### src/rtl/pipe_adder_pkg.sv
// Shared constants and the slice-width helper for the pipelined adder.
// Default geometry: 16-bit operands split across 4 stages.
package pipe_adder_pkg;

    localparam int DEF_WIDTH  = 16;
    localparam int DEF_STAGES = 4;

    function automatic int slice_width(input int width, input int stages);
        return width / stages;
    endfunction

endpackage

### src/rtl/pipe_adder_slice.sv
// add_slice: SW-bit ripple-carry adder, a + b + cin -> {cout, s}.
// Latency: purely combinational.
// Backpressure: none, no state.
module add_slice #(
    parameter int SW = 4
) (
    input  logic [SW-1:0] a,
    input  logic [SW-1:0] b,
    input  logic          cin,
    output logic [SW-1:0] s,
    output logic          cout
);

    always_comb begin
        logic c;
        c = cin;
        s = '0;
        for (int i = 0; i < SW; i++) begin
            s[i] = a[i] ^ b[i] ^ c;
            c    = (a[i] & b[i]) | (c & (a[i] ^ b[i]));
        end
        cout = c;
    end

endmodule

### src/rtl/pipe_adder.sv
// pipe_adder: WIDTH-bit adder split into STAGES slices, one slice per stage; PIPE_ADDER_OVF_EN adds signed overflow.
// Latency: STAGES cycles from acceptance to out_valid, one result per cycle sustained.
// Backpressure: valid/ready per stage with bubble collapsing; holds STAGES results when out_ready is low.
module pipe_adder
    import pipe_adder_pkg::*;
#(
    parameter int WIDTH  = DEF_WIDTH,
    parameter int STAGES = DEF_STAGES
) (
    input  logic             clk,
    input  logic             rst_n,
    input  logic             in_valid,
    output logic             in_ready,
    input  logic [WIDTH-1:0] a,
    input  logic [WIDTH-1:0] b,
    input  logic             cin,
    output logic             out_valid,
    input  logic             out_ready,
    output logic [WIDTH-1:0] sum,
    output logic             cout
`ifdef PIPE_ADDER_OVF_EN
    ,
    output logic             ovf
`endif
);

    localparam int SW = slice_width(WIDTH, STAGES);

    // Stage k holds the finished low (k+1)*SW sum bits and only the operand
    // bits above its slice, so register widths shrink/grow down the pipe.
    for (genvar k = 0; k < STAGES; k++) begin : g_stg
        logic [WIDTH-k*SW-1:0] a_rem;
        logic [WIDTH-k*SW-1:0] b_rem;
        logic                  c_in;
        logic                  v_in;
        logic                  adv;
        logic                  vld_q;
        logic                  cy_q;
        logic                  cy;
        logic [SW-1:0]         s;
        logic [(k+1)*SW-1:0]   sm_nxt;
        logic [(k+1)*SW-1:0]   sm_q;

        if (k == 0) begin : g_src
            assign a_rem  = a;
            assign b_rem  = b;
            assign c_in   = cin;
            assign v_in   = in_valid;
            assign sm_nxt = s;
        end else begin : g_src
            assign a_rem  = g_stg[k-1].g_op.a_q;
            assign b_rem  = g_stg[k-1].g_op.b_q;
            assign c_in   = g_stg[k-1].cy_q;
            assign v_in   = g_stg[k-1].vld_q;
            assign sm_nxt = {s, g_stg[k-1].sm_q};
        end

        if (k == STAGES - 1) begin : g_adv
            assign adv = out_ready || !vld_q;
        end else begin : g_adv
            assign adv = !vld_q || g_stg[k+1].adv;
        end

        add_slice #(.SW(SW)) u_slice (
            .a    (a_rem[SW-1:0]),
            .b    (b_rem[SW-1:0]),
            .cin  (c_in),
            .s    (s),
            .cout (cy)
        );

        always_ff @(posedge clk or negedge rst_n) begin
            if (!rst_n) begin
                vld_q <= 1'b0;
                cy_q  <= 1'b0;
                sm_q  <= '0;
            end else if (adv) begin
                vld_q <= v_in;
                if (v_in) begin
                    cy_q <= cy;
                    sm_q <= sm_nxt;
                end
            end
        end

        if (k < STAGES - 1) begin : g_op
            logic [WIDTH-(k+1)*SW-1:0] a_q;
            logic [WIDTH-(k+1)*SW-1:0] b_q;

            always_ff @(posedge clk) begin
                if (adv && v_in) begin
                    a_q <= a_rem[WIDTH-k*SW-1:SW];
                    b_q <= b_rem[WIDTH-k*SW-1:SW];
                end
            end
        end
    end

    assign in_ready  = !g_stg[0].vld_q || g_stg[0].adv;
    assign out_valid = g_stg[STAGES-1].vld_q;
    assign sum       = g_stg[STAGES-1].sm_q;
    assign cout      = g_stg[STAGES-1].cy_q;

`ifdef PIPE_ADDER_OVF_EN
    // The operand MSBs are still in flight at the last stage, so overflow is
    // resolved there alongside the top sum slice.
    logic a_msb;
    logic b_msb;
    logic s_msb;

    assign a_msb = g_stg[STAGES-1].a_rem[SW-1];
    assign b_msb = g_stg[STAGES-1].b_rem[SW-1];
    assign s_msb = g_stg[STAGES-1].s[SW-1];

    always_ff @(posedge clk or negedge rst_n) begin
        if (!rst_n) begin
            ovf <= 1'b0;
        end else if (g_stg[STAGES-1].adv && g_stg[STAGES-1].v_in) begin
            ovf <= (a_msb == b_msb) && (s_msb != a_msb);
        end
    end
`endif

endmodule
### config.mk
export PLATFORM = ihp-sg13g2
export DESIGN_NAME = pipe_adder
export DESIGN_NICKNAME = d
export VERILOG_FILES = /design/src/rtl/pipe_adder_pkg.sv /design/src/rtl/pipe_adder_slice.sv /design/src/rtl/pipe_adder.sv
export SDC_FILE = /design/constraint.sdc
export NUM_CORES = 1
export LEC_CHECK = 0
export BUFFER_PORTS_ARGS = -buffer_cell sg13g2_buf_2
export CAP_MARGIN = 20
export CORE_ASPECT_RATIO = 0.5
export CORE_MARGIN = 20
export CORE_UTILIZATION = 50
export DETAILED_ROUTE_END_ITERATION = 7
export MAX_ROUTING_LAYER = Metal4
export PLACE_DENSITY = 0.8
export SYNTH_ARGS = -nofsm -noshare
export SYNTH_HDL_FRONTEND = slang
export SYNTH_SLANG_ARGS = --single-unit
### constraint.sdc
create_clock -name clk -period 3 [get_ports clk]
set_input_delay 0.15 -clock clk [delete_from_list [all_inputs] [get_ports clk]]
set_output_delay 0.15 -clock clk [all_outputs]
set_load 0.01 [all_outputs]
==> results of run 1 <==
cell type report:
| class | instances | area [sq um] | area share, % |
|---|---|---|---|
| Clock buffer | 17 | 749 | 8.02 |
| Inverter | 7 | 38.1 | 0.408 |
| Sequential cell | 96 | 4700 | 50.3 |
| Multi-Input combinational cell | 226 | 2850 | 30.5 |
| Tie cell | 48 | 348 | 3.73 |
| Timing Repair Buffer | 76 | 651 | 6.97 |
worst max path at each step:
stage,startpoint,to,slack (ns),cells after the start
final,out_valid,g_stg[0].g_op.b_q[3],1.36,7
after global routing,out_valid,g_stg[0].g_op.a_q[6],1.19,7
after CTS,out_valid,g_stg[0].g_op.b_q[3],1.34,7
after detailed placement,out_valid,g_stg[0].g_op.b_q[3],1.35,7
after global placement,out_valid,g_stg[0].g_op.b_q[5],1.41,7
after floorplan,out_valid,g_stg[0].g_op.a_q[1],1.83,5
report_power, final:
| group | switching [W] | internal (W) |
|---|---|---|
| Sequential | 0.000189 | 0.00227 |
| Combinational | 0.000318 | 0.000413 |
| Clock | 0.000359 | 0.000797 |
| Total | 0.000867 | 0.00348 |
cells in the mapped netlist (2+ instances only):
library cell	number	share of area, %
dfrbpq_1	96	61
mux2_1	70	16
nand2_1	44	4.1
o21ai_1	27	3.2
xnor2_1	19	3.6
xor2_1	13	2.4
a21oi_1	10	1.2
a22oi_1	10	1.4
buf_1	7	0.66
inv_1	7	0.49
nand3_1	7	0.82
nand2b_1	5	0.59
nor2_1	5	0.47
buf_8	3	0.91
a221oi_1	2	0.37
buf_2	2	0.23
mux2_2	2	0.52
nor3_1	2	0.23
or4_1	2	0.37
flip-flops by register name (all words and copies together) (netlist names):
register        cells
g_stg.sm_q         24
g_stg.vld_q         3
g_stg.g_op.b_q     24
g_stg.g_op.a_q     24
out_valid           1
cout                1
g_stg.cy_q          3
sum                16
critical path: stages (launching register included):
cell	delay, ns
dfrbpq_1	0.18
nor2b_2	0.15
nand4_1	0.27
nand2_2	0.13
buf_1	0.16
buf_1	0.20
buf_1	0.23
mux2_1	0.20
through the flow:
stage,setup WS [ns],cells,util [%]
2_1_floorplan,1.83,389,-
3_5_place_dp,1.35,453,58.8
3_3_place_gp,1.41,453,58.8
4_1_cts,1.34,470,64.0
5_1_grt,1.19,470,64.0
6_report,1.36,470,64.0
layer usage:
layer,global-route usage [%],vias up
Metal5,-,-
Metal4,0,0
Metal3,9.75,36
Metal2,13.8,1049
Metal1,-,1477
cells in the final DEF, fill, tap and decap left out, types with 2 or more instances in the layout:
cell and instances:
mux2_1 70, nand2b_1 5, a221oi_1 2, a22oi_1 10, or4_1 2, nor2_1 5
buf_16 16, buf_1 21, o21ai_1 27, tiehi 48, xor2_1 13, buf_2 55
xnor2_1 19, dfrbpq_1 96, nand3_1 7, nor3_1 2, nand2_1 44, mux2_2 2
inv_1 7, a21oi_1 10
logic make-up after synthesis:
family          synth area share, %
simple gates                   7.66
buf+inv                        2.30
compound gates                 6.28
xor+xnor                       6.00
flops                          60.7
other cells                  0.0937
mux                            16.9
==> metrics.txt, run 1 <==
vias in the first global route=2,744; worst min-delay path startpoint=in_valid; register area share after synthesis=60.7%; main flop type after synthesis=dfrbpq_1; core area=0.0146 sq mm; final hold vios=0; Synth Cell Area=0.00774 sq mm; total global routing track utilization=8.03%; Seq cells post-synth=96; Detailed Place HPWL=8.60 mm; WL Metal2=5.84 mm; Top Metal Used=Metal4; Die Footprint=0.0276 sq mm; P per Cell Area=465 mW/mm^2; DIE WIDTH=216 microns; TritonRoute pass-1 iters=4; max-slew violations=0; WL per Instance=23.6 microns; TritonCTS clock tree=built; leakage=403 nW; total power=0.00435 W; number of antenna violations at the first check in global routing=0; reg-to-reg slack, setup=1.36 ns; hold slack=0.0332 ns; cts hold-fix bufs=0; Max transition margin=89.9%; crit path max fanout=8; final instance area=0.00934 sq mm; num ports=56; RR Startpoint=out_valid; Well Taps=0; Die Y=128 microns; VDD IR max=4.69 mV; clock latency on the worst-skew pair=0.30 ns; share of layout cells above drive strength 1=16.6%; # Max-Cap Violations=0; final period utilization=54.6%; Distinct cells, synth=28; wire length on Metal4=126 microns; Placed Area=0.00859 sq mm; Initial DRC Count=87; Final Wtd Congestion=0.606; clock buffer count from CTS=17; # rows=22; drt drc=0; Worst EP required=3.18 ns; pins over their fanout limit=1; Layout Skew=0.00770 ns; synthesized area per cell=22.6 sq um; WHS Endpoint=g_stg[0].vld_q; final setup vio count=0; Ys Warns=1; Metal3 wire length=5.13 mm; Resize count post-CTS=0; Worst Tran Pin Value=0.253 ns; worst path arrival time=1.81 ns; Antenna Violating Nets Remaining=0; Setup Fix Bufs, Post-CTS=0; first-pass GRT wire length=17.6 mm; Final min period=1.64 ns; CTS Buffer Depth=2; Area Growth Syn to Fin=20.7%; RSZ-0062 raised after global routing=no; worst r2r path cells=7; element type at the critical path end=flop; CP Class=flop to flop; Clock Pin Slew Worst Setup and Hold Paths=0.03 ns; f_max=611 MHz; outcome=complete, but fails checks; H-tree levels=4; vias per cell=5.45; Hold WC Path Type=primary input to flop; Post-Syn Instances=342; R2R Path End=g_stg[0].g_op.b_q[3]; failing checks=max-fanout violations; setup TNS=0 ns; nets=509; Buffers on Ports=55; clk root buf=buf_8; Initial Util=53.0%; # diodes=0; # fillers=669; clk sinks=96; WHS Path Cells=2; Remaining Overflow, GRT=0; startpoint types=flop; routed wire length=11.1 mm; largest net degree at the start of global routing=17; total number of vias=2,562
Power figures use the tool's default switching activity.
==> run 2: changes to the inputs <==
Settings changed: ABC_AREA from default to 1.
Clock period 3 ns to 1.65 ns, I/O delays scaled along.
==> run 2 against run 1 <==
The flow still finishes with violations (max-fanout violations). Clock-buffer cell count unchanged. Final area increased by 3.2%. Critical path depth increased by 3. Combinational power increased by 100%. Hold slack got worse by 0.022 ns. Worst setup slack got worse by 1.0 ns. Synthesized area decreased by 2.3%. Largest cell class unchanged. Largest power group unchanged.
==> metrics.txt, run 2 <==
Synth Cell Area=0.00756 sq mm; Buffers on Ports=55; biggest registers after layout=g_stg.g_op.a_q (24), g_stg.g_op.b_q (24), g_stg.sm_q (24); vias per cell=5.09; share of Yosys cell area claimed by the top area cell type=62.2%; first-pass GRT wire length=18.1 mm; total power=0.00804 W; num ports=56; synthesized area per cell=19.1 sq um; Setup Fix Bufs, Post-CTS=0; RR Startpoint=g_stg[2].vld_q; clock latency on the worst-skew pair=0.30 ns; total number of vias=2,842; Detailed Place HPWL=8.38 mm; worst path arrival time=1.51 ns; clk sinks=96; Worst EP required=1.83 ns; # fillers=656; main flop type after synthesis=dfrbpq_1; setup TNS=0 ns; pins over their fanout limit=1; Seq cells post-synth=96; WHS Path Cells=3; Final min period=1.33 ns; CP Class=primary input to flop; R2R Path End=g_stg[1].g_op.a_q[0]; outcome=complete, but fails checks; CTS Buffer Depth=2; leading cell type in the layout, fill and taps excluded=dfrbpq_1; top cells by area, synth=dfrbpq_1, nand2_1, mux2_1; total global routing track utilization=8.14%; Non-Filler Instances=558; most frequent cells in the layout=dfrbpq_1, nand2_1, buf_2, tiehi; leakage=378 nW; failing checks=max-fanout violations; final setup vio count=0; share of layout cells above drive strength 1=14.2%; RSZ-0062 raised after global routing=no; core area=0.0144 sq mm; DIE WIDTH=214 microns; Resize count post-CTS=0; nets=597; hold slack=0.0116 ns; Die Footprint=0.0272 sq mm; TritonRoute pass-1 iters=4; WHS Endpoint=g_stg[0].sm_q[0]; Final Wtd Congestion=0.604; final period utilization=80.5%; Area Growth Syn to Fin=27.5%; drt drc=0; worst min-delay path startpoint=cin; vias in the first global route=3,115; Remaining Overflow, GRT=0; clock buffer count from CTS=17; WL per Instance=20.0 microns; placed insts=515; most common cell in the netlist=dfrbpq_1; worst r2r path cells=8; max-slew violations=0; Post-Syn Instances=396; number of antenna violations at the first check in global routing=0; # rows=22; Placed Area=0.00847 sq mm; Yosys top cell by area=dfrbpq_1; # diodes=0; Worst Tran Pin Value=0.315 ns; # Max-Cap Violations=0; H-tree levels=4; register area share after synthesis=62.2%; element type at the critical path end=flop; Distinct cells, synth=21; Ys Warns=1; Initial DRC Count=74; largest net degree at the start of global routing=17; Initial Util=52.3%; crit path max fanout=8; P per Cell Area=834 mW/mm^2; top post-synthesis cells by count=dfrbpq_1, nand2_1, inv_1, mux2_1, o21ai_1; Well Taps=0; routed wire length=11.1 mm; reg-to-reg slack, setup=0.38 ns; Clock Pin Slew Worst Setup and Hold Paths=0.03 ns; startpoint types=primary input; Antenna Violating Nets Remaining=0; VDD IR max=4.50 mV; Max transition margin=87.5%; Hold WC Path Type=primary input to flop; TritonCTS clock tree=built; Layout Skew=0.00684 ns; clk root buf=buf_8; f_max=752 MHz; cts hold-fix bufs=26; final hold vios=0; final instance area=0.00965 sq mm; Die Y=127 microns
-- run 2: cell count changes in the layout (fill, tap and decap cells not counted), sizes merged, moves of 7 or more --
cell / delta
buf: +10
mux2: -38
a21oi: +14
xnor2: -7
inv: +28
a22oi: -10
dlygate4sd3: +26
nand2: +47
nor2: +27
-- run 2: routing by layer --
metal / wire, microns / vias up / global-route usage (%)
Metal5: 0 / - / -
Metal4: 101 / 0 / 0
Metal3: 5220 / 25 / 9.94
Metal2: 5820 / 1197 / 13.9
Metal1: - / 1620 / -
-- run 2: how the worst max path moves through the flow --
stage,startpoint,endpoint,slack (ns),cells past startpoint
final,out_ready,g_stg[1].g_op.a_q[0],0.32,10
after global routing,out_ready,g_stg[1].g_op.a_q[5],0.21,11
after CTS,out_ready,g_stg[1].g_op.a_q[0],0.33,10
after detailed placement,out_ready,g_stg[0].g_op.b_q[1],0.42,9
after global placement,out_ready,g_stg[0].g_op.b_q[1],0.45,9
after floorplan,out_valid,g_stg[0].g_op.a_q[1],0.66,9
-- run 2: area by class of cell --
cell class / instances / area [sq um] / share of cell area [%]
Multi-Input combinational cell: 250 / 2500 / 25.9
Clock buffer: 17 / 749 / 7.77
Sequential cell: 96 / 4700 / 48.8
Inverter: 35 / 192 / 1.99
Timing Repair Buffer: 112 / 1150 / 11.9
Tie cell: 48 / 348 / 3.61
-- run 2: cell families (layout without fill, tap and decap cells) --
family / count (synthesis) / after routing / share of synthesized area, %
muxes: 34 / 34 / 8.16
AOI/OAI and AO/OA: 55 / 55 / 6.60
DFF: 96 / 96 / 62.2
xor gates and xnor gates: 24 / 24 / 4.61
and+or+nand+nor: 137 / 137 / 13.7
buffers and inverters: 49 / 164 / 4.65
other: 1 / 48 / 0.0959
-- run 2: worst max-delay path: stages --
cell           delay [ns]
dlygate4sd3_1        0.34
buf_2                0.07
nand2b_2             0.09
nor2_2               0.05
inv_2                0.05
nor2_2               0.04
nor2_1               0.26
buf_1                0.22
buf_1                0.14
mux2_1               0.17
-- run 2: power by group --
part           internal, W  total [W]  switching [W]
Combinational     0.000707    0.00147       0.000764
Sequential         0.00420    0.00448       0.000276
Clock              0.00145    0.00210       0.000647
Total              0.00636    0.00804        0.00169
-- run 2: stage by stage --
step / utilization, % / worst slack, ns
after floorplan: - / 0.662
after detailed placement: 58.6 / 0.424
after CTS: 66.8 / 0.327
after global placement: 58.6 / 0.451
final: 66.8 / 0.321
after global routing: 66.8 / 0.206
==> run 3: changes to the inputs <==
Settings changed: ABC_AREA 1 to 0.
Clock period 1.65 ns to 1.24 ns, I/O delays scaled along.
==> run 3 against run 2 <==
Register-to-register slack worse by 0.29 ns. Critical endpoint is now g_stg[0].g_op.a_q[11]. Die area is 1.8% higher. Sequential power is 33% higher. Routed wire length is 7.7% higher. Largest power group unchanged. First-iteration DRC count is 24% higher. Via count is 4.4% lower. Cell count is 10% lower. The flow still finishes with violations (max-fanout violations). Global-route usage is 0.40 points higher. Clock power is 34% higher. Clock-buffer cell count stayed put. Critical path depth is 5 lower.
==> metrics.txt, run 3 (synthesis gave the netlist of run 1 again) <==
TritonRoute pass-1 iters=4; register area=0.00470 sq mm; Layout Skew=0.00563 ns; biggest registers after layout=g_stg.g_op.a_q (24), g_stg.g_op.b_q (24), g_stg.sm_q (24); nets=540; DIE WIDTH=216 microns; final hold vios=0; Detailed Place HPWL=9.05 mm; Metal3 wire length=5.28 mm; num ports=56; worst path arrival time=1.33 ns; share of layout cells above drive strength 1=17.0%; Setup Fix Bufs, Post-CTS=0; largest net degree at the start of global routing=17; setup TNS=0 ns; total global routing track utilization=8.55%; CP Class=flop to flop; Remaining Overflow, GRT=0; final setup vio count=0; TritonCTS clock tree=built; Final Wtd Congestion=0.606; H-tree levels=4; final period utilization=92.6%; clk sinks=96; Buffers on Ports=55; Initial DRC Count=92; outcome=complete, but fails checks; core area=0.0146 sq mm; total number of vias=2,718; failing checks=max-fanout violations; Worst EP required=1.42 ns; # fillers=630; wire length on Metal4=33 microns; clock buffer count from CTS=17; leakage=385 nW; # rows=22; clk root buf=buf_8; crit path max fanout=8; max-slew violations=0; Max transition margin=90.5%; vias per cell=5.43; # diodes=0; pins over their fanout limit=1; startpoint types=flop; routed wire length=12.0 mm; Initial Util=53.0%; f_max=870 MHz; VDD IR max=11.6 mV; Top Metal Used=Metal4; Die Footprint=0.0276 sq mm; vias in the first global route=2,964; element type at the critical path end=flop; clock latency on the worst-skew pair=0.29 ns; most frequent cells in the layout=dfrbpq_1, mux2_1, buf_2, tiehi, nand2_1; CTS Buffer Depth=2; Antenna Violating Nets Remaining=0; Well Taps=0; WL Metal2=6.68 mm; RSZ-0062 raised after global routing=no; footprint of the multi-input gates=0.00285 sq mm; leading cell type in the layout, fill and taps excluded=dfrbpq_1; Worst Tran Pin Value=0.238 ns; Die Y=128 microns; Area Growth Syn to Fin=27.0%; first-pass GRT wire length=19.1 mm; WL per Instance=23.9 microns; # Max-Cap Violations=0; Hold WC Path Type=primary input to flop; drt drc=0; number of antenna violations at the first check in global routing=0; Util after Layout=67.3%; Final min period=1.15 ns; P per Cell Area=1080 mW/mm^2; Clock Pin Slew Worst Setup and Hold Paths=0.03 ns
[run 3: changes by cell type in the layout (fill, tap and decap cells not counted), moves of 3 or more]
cell | previous run | this run
mux2_1 | 34 | 70
a21oi_1 | 24 | 10
nor2_1 | 30 | 5
buf_2 | 56 | 61
o21ai_1 | 31 | 27
buf_1 | 30 | 19
nand2_1 | 90 | 44
xnor2_1 | 12 | 19
nand2b_1 | 2 | 5
a22oi_1 | 0 | 10
inv_1 | 34 | 7
[run 3: repair_timing]
action                                  CTS  global route
hold endpoints to repair                 26             1
endpoints found under the setup margin    0            20
gates resized for setup                   0             2
hold buffers                             25             1
[run 3: area by class of cell]
class | instances | area share, %
Sequential cell | 96 | 47.8
Timing Repair Buffer | 107 | 11.6
Tie cell | 48 | 3.54
Clock buffer | 17 | 7.62
Multi-Input combinational cell | 226 | 29.0
Inverter | 7 | 0.388
[run 3: worst paths after layout]
path	cells past startpoint	from	to	slack (ns)
max	5	out_valid	g_stg[0].g_op.a_q[11]	0.09
min	4	out_ready	g_stg[2].vld_q	0.02
max reg2reg	5	out_valid	g_stg[0].g_op.a_q[11]	0.09
min reg2reg	2	sum[15]	sum[15]	0.28
max in group asynchronous	2	rst_n	g_stg[1].cy_q	0.93
min in group asynchronous	2	rst_n	sum[8]	0.16
[run 3: power by group]
part / internal, W / switching, W
clock network: 0.00193 / 0.000881
logic: 0.00106 / 0.000793
registers: 0.00549 / 0.000474
total: 0.00848 / 0.00215
[run 3: stage by stage]
stage	area [sq um]	power, W	std cells	setup slack, ns	hold WS, ns
finish	9830	0.0106	501	0.0912	0.0164
global route	9830	0.0111	501	0.00325	0.00710
CTS	9810	0.0107	500	0.0291	0.00417
detailed placement	8650	0.00782	458	0.0784	0.246
global placement	8650	0.00773	458	0.128	0.245
floorplan	8080	0.00716	389	0.0661	0.159
[run 3: per-layer routing]
layer / vias up / global-route usage [%]
Metal1: 1532 / -
Metal5: - / -
Metal4: 0 / 0
Metal3: 10 / 10.1
Metal2: 1176 / 15.0
[run 3: worst max-delay path, cell delays in order (launching register included)]
cell and delay (ns):
dfrbpq_1 0.19, nor2b_2 0.16, nand4_1 0.18, nand2_2 0.14
buf_2 0.17, mux2_2 0.20
